[src/rtl/usr_ctrl.sv]
// Serial TX/RX controller that sequences an external 4-bit universal shift register.
// Each command loads the register, runs four shift cycles, then holds the result until it is consumed.
module usr_ctrl (
  input  logic       clk,
  input  logic       rst,
  input  logic       cmd_valid,
  output logic       cmd_ready,
  input  logic [1:0] cmd_op,
  input  logic [3:0] cmd_data,
  input  logic       ser_in,
  output logic       ser_out,
  output logic       ser_out_en,
  output logic       rsp_valid,
  input  logic       rsp_ready,
  output logic [3:0] rsp_data,
  output logic [1:0] usr_select,
  output logic [3:0] usr_p_din,
  output logic       usr_s_left_din,
  output logic       usr_s_right_din,
  input  logic [3:0] usr_p_dout,
  output logic [1:0] dbg_state
);

  // Handshakes: a command transfers on a cycle where cmd_valid && cmd_ready,
  // a response transfers on a cycle where rsp_valid && rsp_ready. Both ready/valid
  // outputs depend only on registered state, never on the partner's valid/ready.

  typedef enum logic [1:0] {
    S_IDLE  = 2'd0,
    S_LOAD  = 2'd1,
    S_SHIFT = 2'd2,
    S_DONE  = 2'd3
  } state_t;

  localparam logic [1:0] SEL_HOLD  = 2'd0;
  localparam logic [1:0] SEL_RIGHT = 2'd1;
  localparam logic [1:0] SEL_LEFT  = 2'd2;
  localparam logic [1:0] SEL_LOAD  = 2'd3;

  state_t     state;
  logic [1:0] bit_cnt;
  logic [1:0] op_q;
  logic [3:0] data_q;
  logic       is_rx;
  logic       msb_first;

  // op bit 1 selects RX, op bit 0 selects MSB-first ordering
  assign is_rx     = op_q[1];
  assign msb_first = op_q[0];

  always_ff @(posedge clk or negedge rst) begin
    if (!rst) begin
      state   <= S_IDLE;
      bit_cnt <= 2'd0;
      op_q    <= 2'd0;
      data_q  <= 4'd0;
    end else begin
      case (state)
        S_IDLE: begin
          if (cmd_valid) begin
            op_q    <= cmd_op;
            data_q  <= cmd_data;
            bit_cnt <= 2'd0;
            state   <= S_LOAD;
          end
        end
        S_LOAD: begin
          state <= S_SHIFT;
        end
        S_SHIFT: begin
          bit_cnt <= bit_cnt + 2'd1;
          if (bit_cnt == 2'd3) begin
            state <= S_DONE;
          end
        end
        S_DONE: begin
          if (rsp_ready) begin
            state <= S_IDLE;
          end
        end
        default: begin
          state <= S_IDLE;
        end
      endcase
    end
  end

  always_comb begin
    cmd_ready       = (state == S_IDLE);
    rsp_valid       = (state == S_DONE);
    rsp_data        = usr_p_dout;
    usr_select      = SEL_HOLD;
    usr_p_din       = 4'd0;
    usr_s_left_din  = 1'b0;
    usr_s_right_din = 1'b0;
    ser_out         = 1'b0;
    ser_out_en      = 1'b0;
    case (state)
      S_LOAD: begin
        usr_select = SEL_LOAD;
        usr_p_din  = is_rx ? 4'd0 : data_q;
      end
      S_SHIFT: begin
        usr_select = msb_first ? SEL_LEFT : SEL_RIGHT;
        // Feeding the current value back keeps the register coherent if it samples p_din while shifting
        usr_p_din  = usr_p_dout;
        if (is_rx) begin
          if (msb_first) begin
            usr_s_left_din = ser_in;
          end else begin
            usr_s_right_din = ser_in;
          end
        end else begin
          ser_out_en = 1'b1;
          ser_out    = msb_first ? usr_p_dout[3] : usr_p_dout[0];
        end
      end
      default: begin
      end
    endcase
  end

  assign dbg_state = state;

endmodule
[config.mk]
export PLATFORM = ihp-sg13g2
export DESIGN_NAME = usr_ctrl
export DESIGN_NICKNAME = d
export VERILOG_FILES = /design/src/rtl/usr_ctrl.sv
export SDC_FILE = /design/constraint.sdc
export NUM_CORES = 1
export LEC_CHECK = 0
export ABC_CLOCK_PERIOD_IN_PS = 800
export BUFFER_PORTS_ARGS = -buffer_cell sg13g2_buf_2
export CAP_MARGIN = 10
export CORE_AREA = 18 18 81 84
export CTS_BUF_LIST = sg13g2_buf_2 sg13g2_buf_4 sg13g2_buf_8
export DETAILED_ROUTE_END_ITERATION = 10
export DIE_AREA = 0 0 99 102
export GPL_TIMING_DRIVEN = 0
export PLACE_DENSITY = 0.57
export SLEW_MARGIN = 5
export SYNTH_ARGS = -nofsm -noshare
export SYNTH_HDL_FRONTEND = slang
export SYNTH_SLANG_ARGS = --single-unit
[constraint.sdc]
create_clock -name clk -period 0.8 [get_ports clk]
set_input_delay 0.04 -clock clk [delete_from_list [all_inputs] [get_ports clk]]
set_output_delay 0.04 -clock clk [all_outputs]
set_load 0.05 [all_outputs]
==> results of run 1 <==
## metal layers
| metal | vias to the layer above | share of wire | wire length [um] | global-route usage |
|---|---|---|---|---|
| Metal1 | 318 | - | - | - |
| Metal2 | 261 | 0.53 | 1430 | 0.0950 |
| Metal3 | 13 | 0.45 | 1210 | 0.0613 |
| Metal4 | 0 | 0.020 | 55 | 0 |
| Metal5 | - | 0 | 0 | 0 |
## power by group through the flow
stage / Clock, mW / Combinational [mW] / Sequential, mW
5_1_grt: 0.233 / 2.00 / 1.18
4_1_cts: 0.215 / 1.81 / 1.15
2_1_floorplan: 0 / 0.969 / 1.20
6_report: 0.213 / 1.90 / 1.15
3_5_place_dp: 0 / 1.39 / 1.17
3_3_place_gp: 0 / 1.36 / 1.16
## registers in the layout, summed over array words and instances, names as in the netlist
| signal | count |
|---|---|
| bit_cnt | 2 |
| data_q | 4 |
| dbg_state | 2 |
| op_q | 2 |
## cells by family after synthesis
group,share of synthesized area
and+or+nand+nor,0.226
AOI/OAI and AO/OA,0.0963
DFF,0.473
buffers and inverters,0.0998
muxes,0.105
## cell type report
class	count	share of cell area
plain buffers	5	0.0310
inverters	4	0.0128
clock buffers	4	0.0214
flip-flops and latches	10	0.291
multi-input cells	42	0.281
repair buffers	48	0.363
## placed cells by master, fill, tap and decap left out, drive strengths merged
master | synthesis | routed
buf | 6 | 57
o21ai | 10 | 10
dfrbpq | 10 | 10
nand3 | 8 | 8
nor2 | 6 | 6
mux2 | 6 | 6
inv | 4 | 4
nand3b | 3 | 3
nand2 | 3 | 3
nand2b | 2 | 2
and2 | 2 | 2
nor2b | 1 | 1
a21oi | 1 | 1
## repair_timing
action	in CTS	in global routing
pin swaps	9	4
setup endpoints to repair	20	21
setup buffers	12	1
gates resized for setup	29	9
## worst max-delay path: cells and delay by family, from the launching register on
family,cells,cell delay (ns)
flops,1,0.21
simple gates,3,0.35
buf+inv,2,0.19
## stage by stage
step | utilization | TNS [ns] | std cells | instance area, um2 | setup slack (ns)
detailed placement | 0.340 | -1.82 | 97 | 1360 | -0.268
finish | 0.423 | -1.15 | 113 | 1690 | -0.144
global route | 0.423 | -2.09 | 113 | 1690 | -0.213
global placement | 0.334 | -0.140 | 94 | 1340 | -0.0575
CTS | 0.408 | -0.974 | 112 | 1630 | -0.140
floorplan | - | -2.79 | 62 | 1050 | -0.232
## final timing paths
check,slack (ns),end,from
worst min-delay path,0.02,dbg_state[1],rsp_ready
worst max register to register,-0.03,data_q[1],dbg_state[1]
min in group asynchronous,0.05,op_q[0],rst
max in group asynchronous,0.45,dbg_state[1],rst
worst min register to register,0.33,data_q[0],data_q[0]
worst max-delay path,-0.14,usr_s_right_din,dbg_state[1]
==> results.json, run 1 <==
{
  "worst_hold_path.num_cells": 2,
  "clock_tree.htree_level_count": 1,
  "netlist_area_um2": 1040,
  "cts-root-to-sink-buffers": 2,
  "max_cap_viol_count": 0,
  "synth.ff_latch_count": 10,
  "worstRegToRegCells": 5,
  "element_type_at_the_critical_path_end": "primary output",
  "ys_top_cells_by_area": "sg13g2_dfrbpq_1 47%, sg13g2_mux2_1 11%, sg13g2_o21ai_1 8.8%",
  "fin_nets": 129,
  "worst_skew_pair.late_latency_ns": 0.17,
  "run_status": "finished with violations",
  "finalHoldViolCount": 0,
  "wire_per_inst_um": 23.8,
  "core_region_area_um2": 4010,
  "pin_count_of_the_biggest_net_entering_global_routing": 9,
  "dr_total_vias": 592,
  "seq_area_frac_synth": 0.473,
  "cts_tree": "done",
  "distinct_cells_synth": 17,
  "hold_path.class": "input pin to flip-flop",
  "drtPass1Iterations": 4,
  "die_width_um": 99,
  "chipHeight_um": 102,
  "synth.yosys.warnings": 1,
  "ant_nets": 0,
  "drt-vias-per-instance": 5.24,
  "cpMaxStageDelayCell": "sg13g2_dfrbpq_2",
  "grt_antenna_before_repair": 0,
  "routed_wl_um": 2700,
  "synth_top_cell_area_share": 0.473,
  "multi_input_comb_area_um2": 475,
  "cp_data_required_time_ns": 0.76,
  "gp_congestion": 0.518,
  "remaining_drc_errors": 0,
  "vdd.ir_drop.worst_uv": 16100,
  "design.portCount": 33,
  "dp.final_hpwl_um": 2030,
  "cts_clk_pin_slew_worst_paths_ns": 0.06,
  "syn-num-nets": 77,
  "drv_slew": 0,
  "std_cell_rows": 17,
  "worst_slew_pin_slew_ns": 0.228,
  "filler_cell_count": 260,
  "grt_pass1_wl_um": 4080,
  "worst_slew_margin_rel": 0.909,
  "critical_path.max_fanout": 5,
  "rsz0062_at_grt": "true",
  "swShare": 0.376,
  "cp_common_cell": "sg13g2_buf_8",
  "power.total_mw": 3.26,
  "buffer_ports.inserted": 32,
  "n_tap_cell": 0,
  "worst_clock_skew_ns": 0.00404,
  "die_area_um2": 10100,
  "groute.usage.overall": 0.0383,
  "synth_flop_cell": "sg13g2_dfrbpq_1",
  "total_of_endpoints_with_negative_setup_slack_in_the_final_report": 17,
  "final_period_minus_worst_setup_slack_ns": 0.944,
  "cts-buffers-inserted": 3,
  "net_switching_component_of_the_power_mw": 1.23,
  "startpoint_type": "flip-flop",
  "crit_arrival_ns": 0.90,
  "max_freq_mhz": 1060,
  "synthDominantAreaCellType": "sg13g2_dfrbpq_1",
  "number_of_max_fanout_violations_in_the_final_report": 0,
  "critical_path.max_stage_delay_ns": 0.21,
  "sequential_standard_cell_area_um2": 494,
  "area_added_between_synthesis_and_finish_pct": 63.6,
  "synthTopCellsByCount": "10 x sg13g2_dfrbpq_1, 10 x sg13g2_o21ai_1, 8 x sg13g2_nand3_1",
  "hold_slack_ns": 0.0156,
  "leakagePower_nw": 158,
  "worst_slack_ns": -0.144,
  "criticalPathCategory": "flip-flop to primary output",
  "insertedDiodeCount": 0,
  "post_route_cells_drive_above_1_share": 0.549,
  "power.share.clock": 0.065,
  "clock_sink_count": 10,
  "p_comb_frac": 0.582,
  "grt_overflow_total": 0,
  "post_synth.cell_area_avg_um2": 16.7,
  "postSynthCellCount": 62,
  "via_count_of_the_first_global_routing_pass": 628,
  "start_util": 0.258,
  "layout_worst_path_cycle_share": 1.18,
  "power_density_nw_per_um2": 1930,
  "power.internal_mw": 2.04,
  "cts_hold_buffers": 0,
  "drt_first_iter_violations": 65,
  "clock_tree.root_cell": "sg13g2_buf_2",
  "path_cells": "buf_8 -> nor2b_2 -> nand3_1 -> nor2_2 -> buf_8",
  "failed_checks": "setup timing",
  "sequentialPowerShare": 0.353
}
(Power assumes the default switching activity.)
==> inputs of run 2 (changes only) <==
--- a/config.mk
+++ b/config.mk
@@ -10,6 +10,7 @@
 export CAP_MARGIN = 10
 export CORE_AREA = 18 18 81 84
 export CTS_BUF_LIST = sg13g2_buf_2 sg13g2_buf_4 sg13g2_buf_8
+export CTS_CLUSTER_DIAMETER = 120
 export DETAILED_ROUTE_END_ITERATION = 10
 export DIE_AREA = 0 0 99 102
 export GPL_TIMING_DRIVEN = 0
==> constraint.sdc (replaced) <==
create_clock -name clk -period 0.8 [get_ports clk]
set_input_delay 0.2 -clock clk [delete_from_list [all_inputs] [get_ports clk]]
set_output_delay 0.2 -clock clk [all_outputs]
set_load 0.05 [all_outputs]
==> run 2 against run 1 <==
Compared with the run above: the run still ends with setup timing unresolved; sequential share of layout area is 0.61 points lower; final area is 2.1% higher; clock skew is 0.0012 ns lower; largest cell class unchanged; register-to-register slack worse by 0.14 ns; sequential cell count stayed put; core utilization is 0.91 points higher; first-iteration DRC count is 65% lower.
==> results.json, run 2 (synthesis gave the netlist of run 1 again) <==
{
  "run_status": "finished with violations",
  "failed_checks": "setup timing",
  "dp.final_hpwl_um": 2040,
  "place_area_um2": 1370,
  "cts-buffers-inserted": 3,
  "criticalPathCategory": "flip-flop to primary output",
  "dr_total_vias": 556,
  "routed_wl_um": 2680,
  "worst_slack_ns": -0.300,
  "worst_slew_margin_rel": 0.907,
  "remaining_drc_errors": 0,
  "mostFrequentLayoutCell": "sg13g2_buf_2",
  "cpMaxStageDelayCell": "sg13g2_dfrbpq_2",
  "number_of_max_fanout_violations_in_the_final_report": 0,
  "max_freq_mhz": 909,
  "std_cell_rows": 17,
  "core_region_area_um2": 4010,
  "wire_per_inst_um": 24.1,
  "startpoint_type": "flip-flop",
  "rsz0062_at_grt": "true",
  "clock_tree.htree_level_count": 1,
  "critical_path.max_stage_delay_ns": 0.21,
  "final_cell_mix": "23 x sg13g2_buf_2, 13 x sg13g2_buf_8, 11 x sg13g2_buf_1, 10 x sg13g2_o21ai_1",
  "crit_arrival_ns": 0.90,
  "start_util": 0.258,
  "cts_tree": "done",
  "post_route_cells_drive_above_1_share": 0.523,
  "finalHoldViolCount": 0,
  "worst_skew_pair.late_latency_ns": 0.16,
  "max_cap_viol_count": 0,
  "cts_clk_pin_slew_worst_paths_ns": 0.06,
  "pin_count_of_the_biggest_net_entering_global_routing": 9,
  "worst_clock_skew_ns": 0.00279,
  "top_reg_by_flops": "data_q",
  "chipHeight_um": 102,
  "timing.setup.tns_ns": -3.89,
  "final_period_minus_worst_setup_slack_ns": 1.10,
  "path_cells": "buf_8 -> nor2b_2 -> nand3_1 -> nor2_2 -> buf_8",
  "critical_path.max_fanout": 5,
  "groute.usage.overall": 0.0401,
  "insertedDiodeCount": 0,
  "gp_congestion": 0.518,
  "grt_pass1_wl_um": 4230,
  "vdd.ir_drop.worst_uv": 10900,
  "leakagePower_nw": 156,
  "cts_hold_buffers": 0,
  "worst_slew_pin_slew_ns": 0.234,
  "ant_nets": 0,
  "cp_data_required_time_ns": 0.60,
  "die_area_um2": 10100,
  "layout.core_utilization": 0.432,
  "total_of_endpoints_with_negative_setup_slack_in_the_final_report": 20,
  "drv_slew": 0,
  "buffer_ports.inserted": 32,
  "hold_path.class": "input pin to flip-flop",
  "area_added_between_synthesis_and_finish_pct": 67.1,
  "finish.instance_area_um2": 1730,
  "largest_register_ffs": 4,
  "drt-vias-per-instance": 5.01,
  "fin_nets": 127,
  "grt_antenna_before_repair": 0,
  "filler_cell_count": 265,
  "layout_worst_path_cycle_share": 1.38,
  "drtPass1Iterations": 4,
  "via_count_of_the_first_global_routing_pass": 619,
  "layout.cells.non_filler": 111,
  "clock_sink_count": 10,
  "grt_overflow_total": 0,
  "design.portCount": 33,
  "place.detailed.instances": 97,
  "clock_tree.root_cell": "sg13g2_buf_2",
  "cts-root-to-sink-buffers": 2,
  "n_tap_cell": 0,
  "element_type_at_the_critical_path_end": "primary output",
  "cp_common_cell": "sg13g2_buf_8",
  "power_density_nw_per_um2": 1930,
  "die_width_um": 99,
  "drt_first_iter_violations": 23
}
[run 2: cell count changes in the layout (fill, tap and decap cells not counted), sizes merged]
cell,before,now
buf,57,55
[run 2: final timing paths]
| path | from | cells past startpoint | slack (ns) | to |
|---|---|---|---|---|
| min in group asynchronous | rst | 1 | 0.21 | op_q[0] |
| hold / removal | rsp_ready | 2 | 0.17 | dbg_state[1] |
| max in group asynchronous | rst | 2 | 0.29 | data_q[1] |
| setup reg to reg | dbg_state[0] | 7 | -0.17 | data_q[2] |
| setup / recovery | dbg_state[1] | 5 | -0.30 | usr_s_right_din |
| hold reg to reg | data_q[3] | 1 | 0.33 | data_q[3] |
[run 2: worst max-delay path, delay by kind of cell, from the launching register on]
kind / cells / cell delay [ns]
and+or+nand+nor: 3 / 0.35
DFF: 1 / 0.21
buffers and inverters: 2 / 0.18
[run 2: cell type report]
cell class	count	area (um2)	area share
Multi-Input combinational cell	42	474	0.274
Timing Repair Buffer	46	653	0.377
Clock buffer	4	36.3	0.0210
Sequential cell	10	494	0.285
Buffer	5	52.6	0.0304
Inverter	4	21.8	0.0126
[run 2: metrics by stage]
step / hold slack [ns] / power [mW] / setup WS, ns
2_1_floorplan: 0.275 / 2.18 / -0.322
3_3_place_gp: 0.309 / 2.54 / -0.217
3_5_place_dp: 0.311 / 2.57 / -0.392
4_1_cts: 0.168 / 3.28 / -0.300
5_1_grt: 0.166 / 3.51 / -0.365
6_report: 0.173 / 3.33 / -0.300
[run 2: report_power, final]
part           switching (mW)  internal [mW]
logic                   0.977          0.994
registers               0.139           1.01
clock network           0.111         0.0985
[run 2: repair_timing]
item,4_1_cts,5_1_grt
resized for setup,35,7
setup buffers,9,3
setup endpoints to repair,22,24
pin swaps,8,4
[run 2: per-layer routing]
| metal | vias up | track usage | wire length [um] |
|---|---|---|---|
| Metal5 | - | 0 | 0 |
| Metal4 | 0 | 0 | 10 |
| Metal3 | 2 | 0.0669 | 1190 |
| Metal2 | 242 | 0.0959 | 1470 |
| Metal1 | 312 | - | - |
==> inputs of run 3 (changes only) <==
--- a/config.mk
+++ b/config.mk
@@ -15,6 +15,7 @@
 export DIE_AREA = 0 0 99 102
 export GPL_TIMING_DRIVEN = 0
 export PLACE_DENSITY = 0.57
+export SKIP_CTS_REPAIR_TIMING = 1
 export SLEW_MARGIN = 5
 export SYNTH_ARGS = -nofsm -noshare
 export SYNTH_HDL_FRONTEND = slang
==> run 3 against run 2 <==
Compared with the run above: the flow still finishes with violations (setup timing); via count rose by 3.1%; sequential share of layout area rose by 0.61 points; clock skew rose by 0.0046 ns; wire length rose by 0.15%.
==> results.json, run 3 (synthesis gave the netlist of run 1 again) <==
{
  "global_route.peak_usage_layer": "Metal2",
  "layout_worst_path_cycle_share": 1.47,
  "worst_slew_pin_slew_ns": 0.238,
  "area_added_between_synthesis_and_finish_pct": 63.6,
  "clock_tree.htree_level_count": 1,
  "worst_clock_skew_ns": 0.00737,
  "drt-vias-per-instance": 5.07,
  "grt_overflow_total": 0,
  "ant_nets": 0,
  "element_type_at_the_critical_path_end": "primary output",
  "swShare": 0.374,
  "reg2reg_setup_slack_ns": -0.09,
  "power_density_nw_per_um2": 1930,
  "dr_total_vias": 573,
  "sequentialPowerShare": 0.354,
  "cts-root-to-sink-buffers": 2,
  "power.internal_mw": 2.04,
  "filler_cell_count": 266,
  "place_area_um2": 1370,
  "sequential_standard_cell_area_um2": 494,
  "start_util": 0.258,
  "use_metal3": 0.0598,
  "worst_skew_pair.late_latency_ns": 0.16,
  "place.detailed.instances": 97,
  "design.portCount": 33,
  "grtUsagemetal4": 0,
  "post_route_cells_drive_above_1_share": 0.469,
  "pin_count_of_the_biggest_net_entering_global_routing": 9,
  "pre_cts_ws_ns": -0.392,
  "cp_common_cell": "sg13g2_buf_16",
  "max_freq_mhz": 852,
  "metal3RoutedLength_um": 1150,
  "clock_tree.root_cell": "sg13g2_buf_2",
  "max_cap_viol_count": 0,
  "wl_metal2_um": 1500,
  "layout.core_utilization": 0.423,
  "buffer_ports.inserted": 32,
  "crit_arrival_ns": 0.97,
  "insertedDiodeCount": 0,
  "finish.instance_area_um2": 1690,
  "hold_path.class": "input pin to flip-flop",
  "total_of_endpoints_with_negative_setup_slack_in_the_final_report": 19,
  "criticalPathCategory": "flip-flop to primary output",
  "multi_input_comb_area_um2": 464,
  "wire_per_inst_um": 23.7,
  "top_reg_by_flops": "data_q",
  "drtPass1Iterations": 4,
  "routed_wl_um": 2680,
  "cp_data_required_time_ns": 0.60,
  "grt_antenna_before_repair": 0,
  "final_period_minus_worst_setup_slack_ns": 1.17,
  "groute.usage.overall": 0.0361,
  "route.metal4.wl_um": 24,
  "core_region_area_um2": 4010,
  "largest_register_ffs": 4,
  "drv_slew": 0,
  "worst_slew_margin_rel": 0.905,
  "cpMaxStageDelayCell": "sg13g2_dfrbpq_2",
  "via_count_of_the_first_global_routing_pass": 596,
  "grt.metal2_usage": 0.0870,
  "final_cell_mix": "24 x sg13g2_buf_2, 16 x sg13g2_buf_1, 10 x sg13g2_o21ai_1",
  "gp_congestion": 0.518,
  "worst_path_bufs_invs": 3,
  "power.share.clock": 0.064,
  "grt_pass1_wl_um": 3840,
  "critical_path.max_fanout": 6,
  "clock_sink_count": 10,
  "cp-startpoint": "dbg_state[1]",
  "rsz0062_at_grt": "true",
  "net_switching_component_of_the_power_mw": 1.22,
  "p_comb_frac": 0.582,
  "cts-buffers-inserted": 3,
  "failed_checks": "setup timing",
  "mostFrequentLayoutCell": "sg13g2_buf_2",
  "cts_clk_pin_slew_worst_paths_ns": 0.06,
  "leakagePower_nw": 156,
  "path_cells": "buf_16 -> buf_16 -> nor2b_2 -> nand3_1 -> nor2_2 -> buf_8",
  "critical-path-top-delay-family": "simple AND/OR/NAND/NOR gates",
  "number_of_max_fanout_violations_in_the_final_report": 0,
  "finalHoldViolCount": 0,
  "chipHeight_um": 102,
  "drt_first_iter_violations": 37,
  "n_tap_cell": 0,
  "critical_path.max_stage_delay_ns": 0.22,
  "layout.cells.non_filler": 113,
  "run_status": "finished with violations",
  "worst_slack_ns": -0.374,
  "startpoint_type": "flip-flop",
  "die_area_um2": 10100,
  "die_width_um": 99,
  "vdd.ir_drop.worst_uv": 9340,
  "std_cell_rows": 17,
  "hp-start": "rsp_ready",
  "cts_tree": "done",
  "dp.final_hpwl_um": 2040,
  "remaining_drc_errors": 0,
  "reg2reg_from": "dbg_state[1]",
  "fin_nets": 129
}
-- run 3: cell count changes in the layout (fill, tap and decap cells not counted) --
cell	before	now
sg13g2_buf_16	1	2
sg13g2_nor2_2	6	5
sg13g2_nand2b_1	0	1
sg13g2_buf_8	13	8
sg13g2_buf_1	11	16
sg13g2_nor2_1	0	1
sg13g2_buf_2	23	24
sg13g2_nand2b_2	2	1
-- run 3: worst paths after layout --
check / endpoint / cells after the start
setup / recovery: usr_s_left_din / 6
hold / removal: dbg_state[1] / 2
setup reg to reg: data_q[2] / 6
hold reg to reg: data_q[3] / 1
max in group asynchronous: dbg_state[0] / 2
min in group asynchronous: op_q[0] / 1
-- run 3: area by class of cell --
cell class              count  area share
clock buffers               4      0.0214
flip-flops and latches     10       0.291
plain buffers               6      0.0493
repair buffers             47       0.351
multi-input cells          42       0.274
inverters                   4      0.0128
-- run 3: power groups by stage --
stage / Clock [mW] / Combinational (mW) / Sequential (mW)
after floorplan: 0 / 0.978 / 1.20
after global placement: 0 / 1.38 / 1.16
after detailed placement: 0 / 1.40 / 1.17
after CTS: 0.212 / 1.40 / 1.16
after global routing: 0.239 / 2.01 / 1.18
final: 0.210 / 1.90 / 1.15
-- run 3: stage by stage --
step	hold WS, ns	setup TNS (ns)	power [mW]
4_1_cts	0.172	-6.10	2.77
2_1_floorplan	0.275	-4.24	2.18
6_report	0.175	-4.08	3.26
5_1_grt	0.166	-5.41	3.43
3_5_place_dp	0.311	-3.68	2.57
3_3_place_gp	0.309	-1.82	2.54
-- run 3: metal layers --
metal	vias to the layer above	share of wire
Metal1	315	-
Metal2	252	0.56
Metal3	6	0.43
Metal4	0	0.0090
Metal5	-	0
